Note: the PDK is modified. The flow below ran on IHP SG13G2 with a modified .lib file, in which the cells' delays, pin capacitances and power were randomly rescaled. The results are therefore not those of the original IHP SG13G2. The other PDK files (.lef, .gds, wire RC) are unchanged.

File: src/rtl/phy_tx_lane_if.sv
// rtl/phy_tx_lane_if.sv - word handshake into the lane serializer
interface phy_tx_lane_if #(
    parameter int WORD_W = 32
);
    logic [WORD_W-1:0] data_in;
    logic              valid_in;
    logic              ready_out;

    modport master (
        output data_in,
        output valid_in,
        input  ready_out
    );

    modport slave (
        input  data_in,
        input  valid_in,
        output ready_out
    );
endinterface

File: src/rtl/phy_tx_lane.sv
// rtl/phy_tx_lane.sv - single-lane word-to-serial transmitter with COM training and IDLE fill
// Optional feature macro: TX_WORD_COUNT_EN (adds word_count output)
module phy_tx_lane #(
    parameter int         WORD_W    = 32,
    parameter logic [7:0] COM_SYM   = 8'hBC,
    parameter logic [7:0] IDLE_SYM  = 8'h7C,
    parameter int         COM_COUNT = 4
) (
    input  logic                 clk_32f,
    input  logic                 reset,
    phy_tx_lane_if.slave         tx,
    output logic                 serial_out,
`ifdef TX_WORD_COUNT_EN
    output logic [15:0]          word_count,
`endif
    output logic                 active
);

    typedef enum logic [1:0] {
        TRAIN = 2'd0,
        IDLE  = 2'd1,
        DATA  = 2'd2
    } state_t;

    localparam logic [3:0] COM_LAST = 4'(COM_COUNT - 1);

    state_t            r_state;
    state_t            w_state_nxt;
    logic [2:0]        r_bit_cnt;
    logic [1:0]        r_byte_cnt;
    logic [1:0]        w_byte_cnt_nxt;
    logic [3:0]        r_com_cnt;
    logic [3:0]        w_com_cnt_nxt;
    logic [7:0]        r_shift;
    logic [7:0]        w_shift_nxt;
    logic [WORD_W-1:0] r_hold;
    logic [WORD_W-1:0] r_word;
    logic              r_hold_valid;
    logic              r_serial;
    logic              r_active;
    logic              w_boundary;
    logic              w_ready;
    logic              w_xfer;
    logic              w_load_word;
    logic              w_active_set;
    logic              w_last_byte;
    logic [7:0]        w_word_byte;

    assign w_boundary   = (r_bit_cnt == 3'd7);
    assign w_ready      = ~r_hold_valid & r_active;
    assign w_xfer       = tx.valid_in & w_ready;
    assign tx.ready_out = w_ready;
    assign serial_out   = r_serial;
    assign active       = r_active;

    always_comb begin
        w_word_byte = r_word[7:0];
        case (r_byte_cnt)
            2'd1:    w_word_byte = r_word[23:16];
            2'd2:    w_word_byte = r_word[15:8];
            default: w_word_byte = r_word[7:0];
        endcase
    end

    always_ff @(posedge clk_32f or posedge reset) begin
        if (reset) begin
            r_state <= TRAIN;
        end else begin
            r_state <= w_state_nxt;
        end
    end

    // Every decision happens only at a symbol boundary; between boundaries the symbol just shifts.
    always_comb begin
        w_state_nxt    = r_state;
        w_shift_nxt    = r_shift;
        w_byte_cnt_nxt = r_byte_cnt;
        w_com_cnt_nxt  = r_com_cnt;
        w_load_word    = 1'b0;
        w_active_set   = 1'b0;
        w_last_byte    = 1'b0;
        if (w_boundary) begin
            case (r_state)
                TRAIN: begin
                    w_shift_nxt   = COM_SYM;
                    w_com_cnt_nxt = r_com_cnt + 4'd1;
                    if (r_com_cnt == COM_LAST) begin
                        w_shift_nxt  = IDLE_SYM;
                        w_state_nxt  = IDLE;
                        w_active_set = 1'b1;
                    end
                end
                IDLE: begin
                    if (r_hold_valid) begin
                        w_shift_nxt    = r_hold[31:24];
                        w_load_word    = 1'b1;
                        w_byte_cnt_nxt = 2'd1;
                        w_state_nxt    = DATA;
                    end else begin
                        w_shift_nxt = IDLE_SYM;
                    end
                end
                DATA: begin
                    if (r_byte_cnt == 2'd0) begin
                        if (r_hold_valid) begin
                            w_shift_nxt    = r_hold[31:24];
                            w_load_word    = 1'b1;
                            w_byte_cnt_nxt = 2'd1;
                        end else begin
                            w_shift_nxt = IDLE_SYM;
                            w_state_nxt = IDLE;
                        end
                    end else begin
                        w_shift_nxt    = w_word_byte;
                        w_byte_cnt_nxt = r_byte_cnt + 2'd1;
                        w_last_byte    = (r_byte_cnt == 2'd3);
                    end
                end
                default: begin
                    w_state_nxt = TRAIN;
                end
            endcase
        end
    end

    always_ff @(posedge clk_32f or posedge reset) begin
        if (reset) begin
            r_bit_cnt    <= 3'd0;
            r_byte_cnt   <= 2'd0;
            r_com_cnt    <= 4'd0;
            r_shift      <= COM_SYM;
            r_hold       <= '0;
            r_word       <= '0;
            r_hold_valid <= 1'b0;
            r_serial     <= 1'b0;
            r_active     <= 1'b0;
        end else begin
            r_bit_cnt  <= r_bit_cnt + 3'd1;
            r_byte_cnt <= w_byte_cnt_nxt;
            r_com_cnt  <= w_com_cnt_nxt;
            r_shift    <= w_shift_nxt;
            r_serial   <= r_shift[3'd7 - r_bit_cnt];
            r_active   <= r_active | w_active_set;
            if (w_load_word) begin
                r_word <= r_hold;
            end
            // Transfer and load never coincide: a load needs hold full, a transfer needs it empty.
            if (w_xfer) begin
                r_hold       <= tx.data_in;
                r_hold_valid <= 1'b1;
            end else if (w_load_word) begin
                r_hold_valid <= 1'b0;
            end
        end
    end

`ifdef TX_WORD_COUNT_EN
    logic [15:0] r_word_count;

    always_ff @(posedge clk_32f or posedge reset) begin
        if (reset) begin
            r_word_count <= 16'd0;
        end else if (w_last_byte) begin
            r_word_count <= r_word_count + 16'd1;
        end
    end

    assign word_count = r_word_count;
`endif

endmodule

File: src/flat_wrapper.sv
// flat-port wrapper written by rule: the top's interface ports become plain ports
module phy_tx_lane_flat 
#(
    parameter int         WORD_W    = 32,
    parameter logic [7:0] COM_SYM   = 8'hBC,
    parameter logic [7:0] IDLE_SYM  = 8'h7C,
    parameter int         COM_COUNT = 4
)
  (clk_32f, reset, serial_out, active, tx_data_in, tx_valid_in, tx_ready_out);
  phy_tx_lane_if #(.WORD_W(WORD_W)) tx_i ();
  input  logic clk_32f;
  input  logic reset;
  output logic serial_out;
  output logic active;
  input wire logic [$bits(tx_i.data_in)-1:0] tx_data_in;
  input wire logic [$bits(tx_i.valid_in)-1:0] tx_valid_in;
  output wire logic [$bits(tx_i.ready_out)-1:0] tx_ready_out;
  assign tx_i.data_in = tx_data_in;
  assign tx_i.valid_in = tx_valid_in;
  assign tx_ready_out = tx_i.ready_out;
  phy_tx_lane #(.WORD_W(WORD_W), .COM_SYM(COM_SYM), .IDLE_SYM(IDLE_SYM), .COM_COUNT(COM_COUNT)) u_core (.clk_32f(clk_32f), .reset(reset), .tx(tx_i), .serial_out(serial_out), .active(active));
endmodule
File: config.mk
export PLATFORM = ihp-sg13g2
export DESIGN_NAME = phy_tx_lane_flat
export DESIGN_NICKNAME = d
export VERILOG_FILES = /design/src/rtl/phy_tx_lane_if.sv /design/src/rtl/phy_tx_lane.sv /design/src/flat_wrapper.sv
export SDC_FILE = /design/constraint.sdc
export NUM_CORES = 1
export LEC_CHECK = 0
export BUFFER_PORTS_ARGS = -buffer_cell sg13g2_buf_2
export CAP_MARGIN = 20
export CORE_UTILIZATION = 55
export DETAILED_ROUTE_END_ITERATION = 8
export LIB_FILES = /design/modified/sg13g2_stdcell_typ_1p20V_25C.lib
export PLACE_DENSITY = 0.78
export SYNTH_ARGS = -nofsm -noshare
export SYNTH_HDL_FRONTEND = slang
export SYNTH_SLANG_ARGS = --single-unit
export TNS_END_PERCENT = 30
File: constraint.sdc
create_clock -name clk_32f -period 3.65 [get_ports clk_32f]
set_input_delay 0.73 -clock clk_32f [delete_from_list [all_inputs] [get_ports clk_32f]]
set_output_delay 0.73 -clock clk_32f [all_outputs]
set_load 0.05 [all_outputs]
File: ihp-sg13g2_excerpts/config.mk
# Excerpt of ihp-sg13g2/config.mk
# The design's config.mk overrides what is set with ?=.
export DONT_USE_CELLS += \
sg13g2_lgcp_1 \
sg13g2_sighold \
sg13g2_slgcp_1 \
sg13g2_dfrbp_2
export IO_PLACER_V ?= Metal2
export IO_PLACER_H ?= Metal3
export MIN_ROUTING_LAYER    ?= Metal2
export MAX_ROUTING_LAYER    ?= Metal5
File: ihp-sg13g2_excerpts/tech.lef
# Excerpt of ihp-sg13g2/lef/sg13g2_tech.lef
LAYER Metal1
  TYPE ROUTING ;
  DIRECTION HORIZONTAL ;
  PITCH 0.42 ;
  WIDTH 0.16 ;
END Metal1
LAYER Metal2
  TYPE ROUTING ;
  DIRECTION VERTICAL ;
  PITCH 0.48 ;
  WIDTH 0.20 ;
END Metal2
LAYER Metal3
  TYPE ROUTING ;
  DIRECTION HORIZONTAL ;
  PITCH 0.42 ;
  WIDTH 0.20 ;
END Metal3
LAYER Metal4
  TYPE ROUTING ;
  DIRECTION VERTICAL ;
  PITCH 0.48 ;
  WIDTH 0.20 ;
END Metal4
LAYER Metal5
  TYPE ROUTING ;
  DIRECTION HORIZONTAL ;
  PITCH 0.42 ;
  WIDTH 0.20 ;
END Metal5
# Excerpt of ihp-sg13g2/lef/sg13g2_stdcell.lef
SITE CoreSite
  CLASS CORE ;
  SIZE 0.48 BY 3.78 ;
END CoreSite
File: ihp-sg13g2_excerpts/setRC.tcl
# Excerpt of ihp-sg13g2/setRC.tcl
# Resistance in kohm and capacitance in pF, per um of wire. Final timing uses extracted values instead.
set_layer_rc -layer Metal2 -resistance 2.53519E-03 -capacitance 1.69121E-04
set_layer_rc -layer Metal3 -resistance 1.54329E-03 -capacitance 1.82832E-04
set_layer_rc -layer Metal4 -resistance 6.31424E-04 -capacitance 1.66454E-04
set_layer_rc -layer Metal5 -resistance 6.84051E-04 -capacitance 8.57431E-05
set_wire_rc -signal -resistance 2.07259E-03 -capacitance 1.73072E-04
set_wire_rc -clock -resistance 2.48603E-03 -capacitance 1.44812E-04
File: ihp-sg13g2_excerpts/modified/cells.lib
/* Modified .lib (not the original IHP SG13G2 values) */
/* Excerpt of the modified library that the flow read. Cells: for some kinds of gate, the type with
   the most instances after synthesis. It also covers part of the worst setup path after layout.
   Delay tables are given for some arcs of that path, cut to the rows and columns near its slews and
   loads. Of an arc's conditions, only those that set its delay on the path are kept. The other
   tables are samples, cut to their first index points. Everything else is left out. */
/* /design/modified/sg13g2_stdcell_typ_1p20V_25C.lib (modified) */
library (sg13g2_stdcell_typ_1p20V_25C) {
  delay_model : table_lookup;
  capacitive_load_unit (1,pf);
  leakage_power_unit : "1pW";
  time_unit : "1ns";
  voltage_unit : "1V";
  nom_voltage : 1.2;
  power_lut_template (POWER_7x7ds1) {
    variable_1 : input_transition_time;
    variable_2 : total_output_net_capacitance;
  }
  lu_table_template (TIMING_DELAY_7x7ds1) {
    variable_1 : input_net_transition;
    variable_2 : total_output_net_capacitance;
  }
  power_lut_template (passive_POWER_7x1ds1) {
    variable_1 : input_transition_time;
  }
  cell (sg13g2_a21o_1) {
    area : 12.7008;
    cell_leakage_power : 251.691;
    pin (X) {
      direction : "output";
      function : "((A1*A2)+B1)";
      max_capacitance : 0.3;
      timing () {
        related_pin : "A1";
        timing_sense : positive_unate;
        timing_type : combinational;
        cell_rise (TIMING_DELAY_7x7ds1) {
          index_1 ("0.0186, 0.0966, 0.174");
          index_2 ("0.001, 0.0234, 0.039");
          values ( \
            "0.0621919, 0.116624, 0.150514", \
            "0.0898151, 0.144343, 0.178217", \
            "0.109392, 0.164785, 0.198685" \
          );
        }
      }
    }
    pin (A1) {
      direction : "input";
      capacitance : 0.00307087;
    }
    pin (A2) {
      direction : "input";
      capacitance : 0.00317229;
    }
    pin (B1) {
      direction : "input";
      capacitance : 0.00297374;
    }
  }
  cell (sg13g2_and2_1) {
    area : 9.072;
    pin (X) {
      direction : "output";
      function : "(A*B)";
      max_capacitance : 0.3;
      timing () {
        related_pin : "A";
        timing_sense : positive_unate;
        timing_type : combinational;
        cell_rise (TIMING_DELAY_7x7ds1) {
          index_1 ("0.174, 0.3294, 0.6408");
          index_2 ("0.001, 0.0234, 0.039");
          values ( \
            "0.0992771, 0.157862, 0.19426", \
            "0.124057, 0.185063, 0.221257", \
            "0.157098, 0.224132, 0.260238" \
          );
        }
      }
    }
    pin (A) {
      direction : "input";
      capacitance : 0.00251713;
    }
    pin (B) {
      direction : "input";
      capacitance : 0.00251076;
    }
  }
  cell (sg13g2_and3_1) {
    area : 12.7008;
    cell_leakage_power : 243.459;
    pin (X) {
      direction : "output";
      function : "(A*B*C)";
      max_capacitance : 0.3;
    }
    pin (A) {
      direction : "input";
      capacitance : 0.00251036;
    }
    pin (B) {
      direction : "input";
      capacitance : 0.00248927;
    }
    pin (C) {
      direction : "input";
      capacitance : 0.00249726;
    }
  }
  cell (sg13g2_buf_1) {
    area : 7.2576;
    cell_leakage_power : 114.73;
    pin (X) {
      direction : "output";
      function : "A";
      max_capacitance : 0.3;
      timing () {
        related_pin : "A";
        timing_sense : positive_unate;
        timing_type : combinational;
        cell_rise (TIMING_DELAY_7x7ds1) {
          index_1 ("0.0966, 0.174, 0.3294");
          index_2 ("0.039, 0.0648, 0.108");
          values ( \
            "0.18516, 0.254102, 0.369623", \
            "0.205769, 0.274828, 0.390194", \
            "0.236339, 0.305085, 0.420316" \
          );
        }
      }
    }
    pin (A) {
      direction : "input";
      capacitance : 0.00262553;
    }
  }
  cell (sg13g2_dfrbpq_1) {
    area : 48.9888;
    cell_leakage_power : 490.095;
    pin (Q) {
      direction : "output";
      function : "IQ";
      max_capacitance : 0.3;
      timing () {
        related_pin : "CLK";
        timing_sense : non_unate;
        timing_type : rising_edge;
        cell_rise (TIMING_DELAY_7x7ds1) {
          index_1 ("0.0186, 0.0966");
          index_2 ("0.039, 0.0648");
          values ( \
            "0.203951, 0.259291", \
            "0.233413, 0.288477" \
          );
        }
      }
    }
    pin (CLK) {
      direction : "input";
      capacitance : 0.00282507;
      internal_power () {
        rise_power (passive_POWER_7x1ds1) {
          index_1 ("0.0186, 0.0966");
          values ( \
            "0.00950025, 0.00916803" \
          );
        }
      }
    }
    pin (D) {
      direction : "input";
      capacitance : 0.00144801;
    }
    pin (RESET_B) {
      direction : "input";
      capacitance : 0.00518839;
    }
    ff (IQ,IQN) {
      clear : "RESET_B'";
      clocked_on : "CLK";
      next_state : "D";
    }
  }
  cell (sg13g2_inv_1) {
    area : 5.4432;
    cell_leakage_power : 95.7649;
    pin (Y) {
      direction : "output";
      function : "!(A)";
      max_capacitance : 0.3;
      timing () {
        related_pin : "A";
        timing_sense : negative_unate;
        timing_type : combinational;
        cell_rise (TIMING_DELAY_7x7ds1) {
          index_1 ("0.0186, 0.0966, 0.174");
          index_2 ("0.001, 0.0234");
          values ( \
            "0.0121332, 0.0500892", \
            "0.0235017, 0.0751536", \
            "0.029181, 0.0950077" \
          );
        }
      }
    }
    pin (A) {
      direction : "input";
      capacitance : 0.00252336;
    }
  }
  cell (sg13g2_mux2_1) {
    area : 18.144;
    cell_leakage_power : 270.973;
    pin (X) {
      direction : "output";
      function : "(!S*A0)+(S*A1)";
      max_capacitance : 0.3;
      timing () {
        related_pin : "S";
        timing_sense : negative_unate;
        timing_type : combinational;
        when : "(A0 * !A1)";
        cell_fall (TIMING_DELAY_7x7ds1) {
          index_1 ("0.174, 0.3294");
          index_2 ("0.001, 0.0234");
          values ( \
            "0.187468, 0.251378", \
            "0.217069, 0.28107" \
          );
        }
      }
      internal_power () {
        related_pin : "S";
        rise_power (POWER_7x7ds1) {
          index_1 ("0.0186, 0.0966");
          index_2 ("0.001, 0.0234, 0.039");
          values ( \
            "0.00553683, 0.005769, 0.00578577", \
            "0.00548111, 0.00570151, 0.00573713" \
          );
        }
      }
    }
    pin (A0) {
      direction : "input";
      capacitance : 0.00344788;
    }
    pin (A1) {
      direction : "input";
      capacitance : 0.00357692;
    }
    pin (S) {
      direction : "input";
      capacitance : 0.00626238;
    }
  }
  cell (sg13g2_nand2_1) {
    area : 7.2576;
    cell_leakage_power : 94.2449;
    pin (Y) {
      direction : "output";
      function : "!(A*B)";
      max_capacitance : 0.3;
      internal_power () {
        related_pin : "B";
        rise_power (POWER_7x7ds1) {
          index_1 ("0.0186, 0.0966");
          index_2 ("0.001, 0.0234");
          values ( \
            "0.00180306, 0.00193944", \
            "0.00166205, 0.00181361" \
          );
        }
      }
    }
    pin (A) {
      direction : "input";
      capacitance : 0.00349198;
    }
    pin (B) {
      direction : "input";
      capacitance : 0.00360353;
    }
  }
  cell (sg13g2_nand3_1) {
    area : 9.072;
    pin (Y) {
      direction : "output";
      function : "!(A*B*C)";
      max_capacitance : 0.3;
      timing () {
        related_pin : "B";
        timing_sense : negative_unate;
        timing_type : combinational;
        cell_fall (TIMING_DELAY_7x7ds1) {
          index_1 ("0.0966, 0.174");
          index_2 ("0.0234, 0.039, 0.0648");
          values ( \
            "0.202989, 0.288047, 0.428138", \
            "0.231696, 0.318239, 0.458824" \
          );
        }
      }
    }
    pin (A) {
      direction : "input";
      capacitance : 0.00348452;
    }
    pin (B) {
      direction : "input";
      capacitance : 0.00364148;
    }
    pin (C) {
      direction : "input";
      capacitance : 0.0036048;
    }
  }
  cell (sg13g2_nor2_1) {
    area : 7.2576;
    cell_leakage_power : 123.556;
    pin (Y) {
      direction : "output";
      function : "!(A+B)";
      max_capacitance : 0.3;
    }
    pin (A) {
      direction : "input";
      capacitance : 0.00258458;
    }
    pin (B) {
      direction : "input";
      capacitance : 0.0024812;
    }
  }
  cell (sg13g2_nor2_2) {
    area : 10.8864;
    pin (Y) {
      direction : "output";
      function : "!(A+B)";
      max_capacitance : 0.3;
      timing () {
        related_pin : "B";
        timing_sense : negative_unate;
        timing_type : combinational;
        cell_rise (TIMING_DELAY_7x7ds1) {
          index_1 ("0.174, 0.3294");
          index_2 ("0.001, 0.0234, 0.039");
          values ( \
            "0.0627675, 0.163229, 0.214549", \
            "0.0775603, 0.207047, 0.269354" \
          );
        }
      }
    }
    pin (A) {
      direction : "input";
      capacitance : 0.00493282;
    }
    pin (B) {
      direction : "input";
      capacitance : 0.00476367;
    }
  }
  cell (sg13g2_o21ai_1) {
    area : 9.072;
    cell_leakage_power : 135.505;
    pin (Y) {
      direction : "output";
      function : "!((A1+A2)*B1)";
      max_capacitance : 0.3;
      timing () {
        related_pin : "A1";
        timing_sense : negative_unate;
        timing_type : combinational;
        cell_rise (TIMING_DELAY_7x7ds1) {
          index_1 ("0.0186, 0.0966");
          index_2 ("0.001, 0.0234");
          values ( \
            "0.0668415, 0.223627", \
            "0.0953483, 0.256032" \
          );
        }
      }
    }
    pin (A1) {
      direction : "input";
      capacitance : 0.00316926;
    }
    pin (A2) {
      direction : "input";
      capacitance : 0.00314016;
    }
    pin (B1) {
      direction : "input";
      capacitance : 0.00301705;
    }
  }
  cell (sg13g2_or2_1) {
    area : 9.072;
    cell_leakage_power : 191.875;
    pin (X) {
      direction : "output";
      function : "(A+B)";
      max_capacitance : 0.3;
      timing () {
        related_pin : "A";
        timing_sense : positive_unate;
        timing_type : combinational;
        cell_rise (TIMING_DELAY_7x7ds1) {
          index_1 ("0.0186, 0.0966, 0.174");
          index_2 ("0.001, 0.0234, 0.039");
          values ( \
            "0.0343837, 0.074628, 0.101122", \
            "0.0570535, 0.0976171, 0.124144", \
            "0.0716732, 0.112767, 0.139268" \
          );
        }
      }
    }
    pin (A) {
      direction : "input";
      capacitance : 0.00286375;
    }
    pin (B) {
      direction : "input";
      capacitance : 0.00266466;
    }
  }
  cell (sg13g2_xnor2_1) {
    area : 14.5152;
    cell_leakage_power : 157.761;
    pin (Y) {
      direction : "output";
      function : "!(A^B)";
      max_capacitance : 0.3;
      timing () {
        related_pin : "A";
        timing_sense : non_unate;
        timing_type : combinational;
        cell_rise (TIMING_DELAY_7x7ds1) {
          index_1 ("0.0186, 0.0966, 0.174");
          index_2 ("0.001, 0.0234");
          values ( \
            "0.0375333, 0.128626", \
            "0.0565371, 0.150822", \
            "0.0683426, 0.169993" \
          );
        }
      }
    }
    pin (A) {
      direction : "input";
      capacitance : 0.00545314;
    }
    pin (B) {
      direction : "input";
      capacitance : 0.00493566;
    }
  }
}
The following results are with the modified .lib, not the original.
Word-level counts from Yosys, hierarchy flattened:

Cells that the tools add are included.

* bits in registers: 78
* input port bits: 35
* word-level logic and storage cells: 62

* $add $sub $neg: 4
* $lt $le $gt $ge: 1
* equality and inequality tests: 10
* muxes and demuxes: 24
* bitwise operators: 4
* reductions and logical operators: 9

Operators with widths (count)
* 8-bit two-way mux: 3
* 8-bit one-hot mux with 3 select lines: 1
* 8-bit one-hot mux with 2 select lines: 1
* 2-bit two-way mux: 6
* 1-bit two-way mux: 9
* 2-bit by 1-bit != test with 1-bit output, second input constant: 3
* 2-bit one-hot mux with 3 select lines: 1
* 2-bit AND reduction: 3
* 5-bit AND reduction: 1
* 4-bit by 1-bit adder with 4-bit output, second input constant: 1
* 2-bit by 1-bit equality test with 1-bit output, second input constant: 2
* 2-bit equality test, second input constant: 2
* 4-bit by 2-bit equality test with 1-bit output, second input constant: 1
* 2-bit zero test: 2
* 3-bit by 4-bit less-than comparator with 1-bit output, second input constant: 1
* 2-bit one-hot mux with 2 select lines: 1
* 2-bit nonzero test: 2
* 3-bit by 1-bit adder with 3-bit output, second input constant: 1
* 1-bit binary-select mux with 3-bit select: 1
* 3-bit equality test, second input constant: 1
* 3-bit nonzero test: 1
* 3-bit subtractor, first input constant: 1
* 2-bit by 1-bit adder with 2-bit output, second input constant: 1
* 1-bit AND: 2
* other kinds (4): 4

Longest topological paths before layout:

* depth in word-level cells: 6
* depth in mapped cells: 8
* mapped depth without buffers: 4

Worst setup path after synthesis:

OpenSTA, ideal clock, no wires.

* path type: register -> output
* start: register u_core.r_active, in the netlist u_core.active
* end: output port tx_ready_out
* arrival: 670 ps
* required time: 2920 ps
* path slack: 2250 ps
* stages on the path, launching flop included: 2
* path buffers: 0
* path through: dfrbpq_1 > nor2b_1

* cells in the longest elaborated chain, start to end: 1

Ends and longest elaborated chain
* from (decl): RTL line phy_tx_lane.sv:40 `logic r_active;`
* from (signal assigned): RTL line phy_tx_lane.sv:143 `r_active <= r_active | w_active_set;`
* 1-bit AND: RTL line phy_tx_lane.sv:50 `assign w_ready = ~r_hold_valid & r_active;`
* to (decl): RTL line flat_wrapper.sv:17 `output wire logic [$bits(tx_i.ready_out)-1:0] tx_ready_out;`

Every way passes these cells.

Worst setup path in the final report:

* start: register u_core.r_bit_cnt[0]
* end: register u_core.r_word[5]

* cells in the longest elaborated chain, start to end: 2

Ends and longest elaborated chain
* from (decl): RTL line phy_tx_lane.sv:29 `logic [2:0] r_bit_cnt;`
* from (signal assigned): RTL line phy_tx_lane.sv:138 `r_bit_cnt <= r_bit_cnt + 3'd1;`
* 3-bit equality test: RTL line phy_tx_lane.sv:49 `assign w_boundary = (r_bit_cnt == 3'd7);`
* 1-bit two-way mux: RTL line phy_tx_lane.sv:82 `if (w_boundary) begin`
* to (signal assigned): RTL line phy_tx_lane.sv:145 `r_word <= r_hold;`
* to (decl): RTL line phy_tx_lane.sv:37 `logic [WORD_W-1:0] r_word;`

Every way passes these cells.
A chain may end at the register's enable or synchronous reset.

Cells and area after synthesis, for the excerpt's cell types:

Cells by type
* dfrbpq_1: count 78, total area 3821.1 um^2
* mux2_1: count 60, total area 1088.6 um^2
* nand2_1: count 15, total area 108.9 um^2
* nand3_1: count 13, total area 117.9 um^2
* o21ai_1: count 10, total area 90.7 um^2
* inv_1: count 10, total area 54.4 um^2
* buf_1: count 7, total area 50.8 um^2
* nor2_1: count 7, total area 50.8 um^2
* a21o_1: count 5, total area 63.5 um^2
* xnor2_1: count 4, total area 58.1 um^2
* or2_1: count 4, total area 36.3 um^2
* and3_1: count 2, total area 25.4 um^2
* and2_1: count 2, total area 18.1 um^2
* nor2_2: count 1, total area 10.9 um^2
* other types (16): count 55, total area 769.1 um^2
* all cells: count 273, total area 6364.7 um^2

Worst setup path after layout, arc by arc:

With extracted wires. A load is pins plus wire; the timer also models wire resistance, so a delay can differ from the table's value at that load.

* path type: register -> register
* clock arrival at the launching flip-flop: 0.3312 ns

Arc by arc
* dfrbpq_1: pins CLK -> Q, edges rise -> rise, wire delay to the input 0.0000 ns, slew at the input 0.0316 ns, output load 0.0399 pF, arc delay 0.2102 ns, output arrival 0.5413 ns
* nand3_1: pins B -> Y, edges rise -> fall, wire delay to the input 0.0010 ns, slew at the input 0.1286 ns, output load 0.0302 pF, arc delay 0.2521 ns, output arrival 0.7944 ns
* nor2_2: pins B -> Y, edges fall -> rise, wire delay to the input 0.0006 ns, slew at the input 0.2430 ns, output load 0.0327 pF, arc delay 0.2160 ns, output arrival 1.0110 ns
* and2_1: pins A -> X, edges rise -> rise, wire delay to the input 0.0005 ns, slew at the input 0.1837 ns, output load 0.0322 pF, arc delay 0.1797 ns, output arrival 1.1912 ns
* buf_1: pins A -> X, edges rise -> rise, wire delay to the input 0.0007 ns, slew at the input 0.1164 ns, output load 0.0527 pF, arc delay 0.2267 ns, output arrival 1.4186 ns
* buf_1: pins A -> X, edges rise -> rise, wire delay to the input 0.0006 ns, slew at the input 0.2103 ns, output load 0.0568 pF, arc delay 0.2599 ns, output arrival 1.6792 ns
* mux2_1: pins S -> X, edges rise -> fall, wire delay to the input 0.0008 ns, slew at the input 0.2262 ns, output load 0.0032 pF, arc delay 0.2036 ns, output arrival 1.8836 ns

* arrival: 1.8836 ns
* required time: 3.8939 ns
* path slack: 2.0102 ns

The following results are with the modified .lib, not the original.
==> run metrics <==
CP max FO=8; via/cell ratio=6.11; initial antenna violation count=0; final setup fails=0; WL final=8750 um; WP data required=3.89 ns; Die W=143 um; count of pins over their slew limit=0; hold depth=1; final hold slack=0.211 ns; Hold WC Path Type=reg -> reg; Worst path max stage delay=0.26 ns; share of layout cells above drive strength 1=0.178; Seq/Total Area, Yosys=0.600; Period minus WS final=1.64 ns; Reg2Reg Depth=6; area leader, netlist=dfrbpq_1; Worst path top cell family by delay=simple AND/OR/NAND/NOR gates; cells after synthesis=273; pwr dens=229 mW/mm2; Post-CTS Hold Buffers=0; Crit path depth=6; detailed-route via count=2090; TritonCTS Buffers=17; pin count of the biggest net entering global routing=17; setup bufs post-CTS=0; average wire per standard cell=25.6 um; Clock Tree Buf Depth=2; setup_tns=0 ns; grt total ovfl=0; # IOs=38; drt pass-1 iters=4; mux share of post-synthesis cell area=0.196; Syn Area/Cell=23.3 um2; CTS tree=built; clk sinks=78; maximum vdd ir drop=4.14 mV; CP endpoint kind=register; Area Overhead vs Synth=11.3%; most frequent CP cell=buf_1; Top FF cell, synth=dfrbpq_1; Core ar.=0.0113 mm2; max-cap viol count=0; initial drt markers=85; count of different cell masters after synthesis=30; clock-pin slew on the worst setup and hold paths=0.03 ns; leading cell type in the layout, fill and taps excluded=dfrbpq_1; critical setup path kind=reg -> reg; initial core utilization=0.562; tap cell count=0; # rows=28; Root Driver=buf_4; total track usage=0.0642; largest family of logic cells by synthesized area=multiplexers; worst path buffer plus inverter count=2; R2R setup slack=2.01 ns; reg-to-reg endpoint=u_core.r_word[5]$_DFFE_PP0P_; XOR/XNOR Fraction of Synth Area=0.0160; total die area=0.0203 mm2; max-fanout violation count=1; post-route antenna net violation count=0; placed wire-length estimate=6880 um; placed cell count=323; first-pass GRT wire length=14300 um; synth warn=1; simple-gate portion of the synthesized area=0.0975; status=finished, violations left; Cell Chain, Critical Path=nand3_1 > nor2_2 > and2_1 > buf_1 > buf_1 > mux2_1; P_leak=326 nW; PostCTS Resize Cnt=0; Die Y=143 um; Yosys top cell area share=0.600; IO Port Bufs=37; clk_skew=0.00422 ns; final RePlAce weighted congestion=0.486; Worst-Skew Late Latency=0.33 ns; Compound-Gate Fraction of Synth Area=0.0453; ranking of synthesized cells by area=dfrbpq_1 (60%), mux2_1 (17%), nand3_1 (1.9%); Slew @ Worst Pin=0.387 ns; Worst setup SP type=register; vias in the first global route=2314; Hold Vio Cnt, Final=0; Post-Layout Cell Count=342; Syn Nets=308; H-tree depth=4; post-layout net count=377; register bit total from synthesis=78; most frequent cells in the layout=dfrbpq_1 (78), mux2_1 (60), buf_2 (39); RSZ-0062 raised after global routing=no; fmax=610 MHz; Post-Syn Area=0.00636 mm2; fin crit share=0.449; Critical Path AT=1.88 ns; reg2reg start=u_core.r_bit_cnt[0]$_DFF_PP0_; relative slew slack=0.846; violated checks=max-fanout violations; Hold EP=u_core.r_com_cnt[1]$_DFFE_PP0P_; drt drc=0; min-delay src=u_core.r_com_cnt[1]$_DFFE_PP0P_; ant diodes=0; Worst path slowest cell=buf_1
[layout make-up]
class	instances	area (um2)
multi-input combinational	169	2260
sequential	78	3820
timing repair buffer	66	546
fill	540	4240
clock buffer	19	410
inverter	10	54.4
[cell usage after synthesis, types with 3 or more instances]
master    instances
a22oi_1           5
mux2_1           60
buf_1             7
a21o_1            5
nand3b_1          4
xor2_1            3
nand2b_1          9
a21oi_1           4
or2_1             4
buf_2             5
a221oi_1          3
mux2_2            4
nor2b_1           6
inv_1            10
dfrbpq_1         78
o21ai_1          10
nor2_1            7
nand2_1          15
xnor2_1           4
nand3_1          13
[per-stage QoR]
step	util	power (mW)	setup slack (ns)	cell area, um2
6_report	0.626	1.63	2.01	7090
5_1_grt	0.626	1.69	1.88	7090
4_1_cts	0.626	1.64	2.02	7090
3_5_place_dp	0.589	1.15	1.85	6680
3_3_place_gp	0.589	1.15	1.88	6680
2_1_floorplan	-	1.12	1.98	6360
[worst max-delay path by stage]
stage	end	slack [ns]	startpoint
6_report	u_core.r_word[5]$_DFFE_PP0P_	2.01	u_core.r_bit_cnt[0]$_DFF_PP0_
5_1_grt	u_core.r_word[15]$_DFFE_PP0P_	1.88	u_core.r_bit_cnt[0]$_DFF_PP0_
4_1_cts	u_core.r_word[5]$_DFFE_PP0P_	2.02	u_core.r_state[0]$_DFFE_PP0P_
3_5_place_dp	u_core.r_hold[11]$_DFFE_PP0P_	1.85	tx_valid_in
3_3_place_gp	u_core.r_hold[7]$_DFFE_PP0P_	1.88	tx_valid_in
2_1_floorplan	u_core.active$_DFF_PP0_	1.98	reset
[layer usage]
metal   routed length (um)  vias to the layer above  GRT usage  part of all wire
Metal1                   -                     1161          -                 -
Metal2                4530                      875      0.155              0.52
Metal3                3900                       54      0.104              0.45
Metal4                 331                        0    0.00346             0.038
Metal5                   0                        -          0                 0
[worst reg2reg max path: cells and delay by family (launching register included)]
family | cells | stage delay [ns]
simple gates | 3 | 0.65
mux | 1 | 0.20
flops | 1 | 0.21
buf+inv | 2 | 0.49
[sequential cells by signal (all words and copies together), names as in the netlist]
signal,count
u_core.active,1
u_core.r_byte_cnt,2
u_core.r_word,24
u_core.r_hold_valid,1
u_core.r_com_cnt,4
u_core.r_shift,8
u_core.r_hold,32
u_core.serial_out,1
u_core.r_state,2
u_core.r_bit_cnt,3
[kinds of logic after synthesis]
| group | Yosys count |
|---|---|
| mux | 66 |
| simple gates | 69 |
| xor+xnor | 7 |
| compound gates | 27 |
| flops | 78 |
| buf+inv | 26 |
[power breakdown]
part | switching (mW) | total (mW) | internal (mW)
Sequential | 0.0268 | 1.08 | 1.05
Combinational | 0.0290 | 0.0637 | 0.0346
Clock | 0.218 | 0.484 | 0.266
Total | 0.274 | 1.63 | 1.35
(Power assumes the default switching activity.)
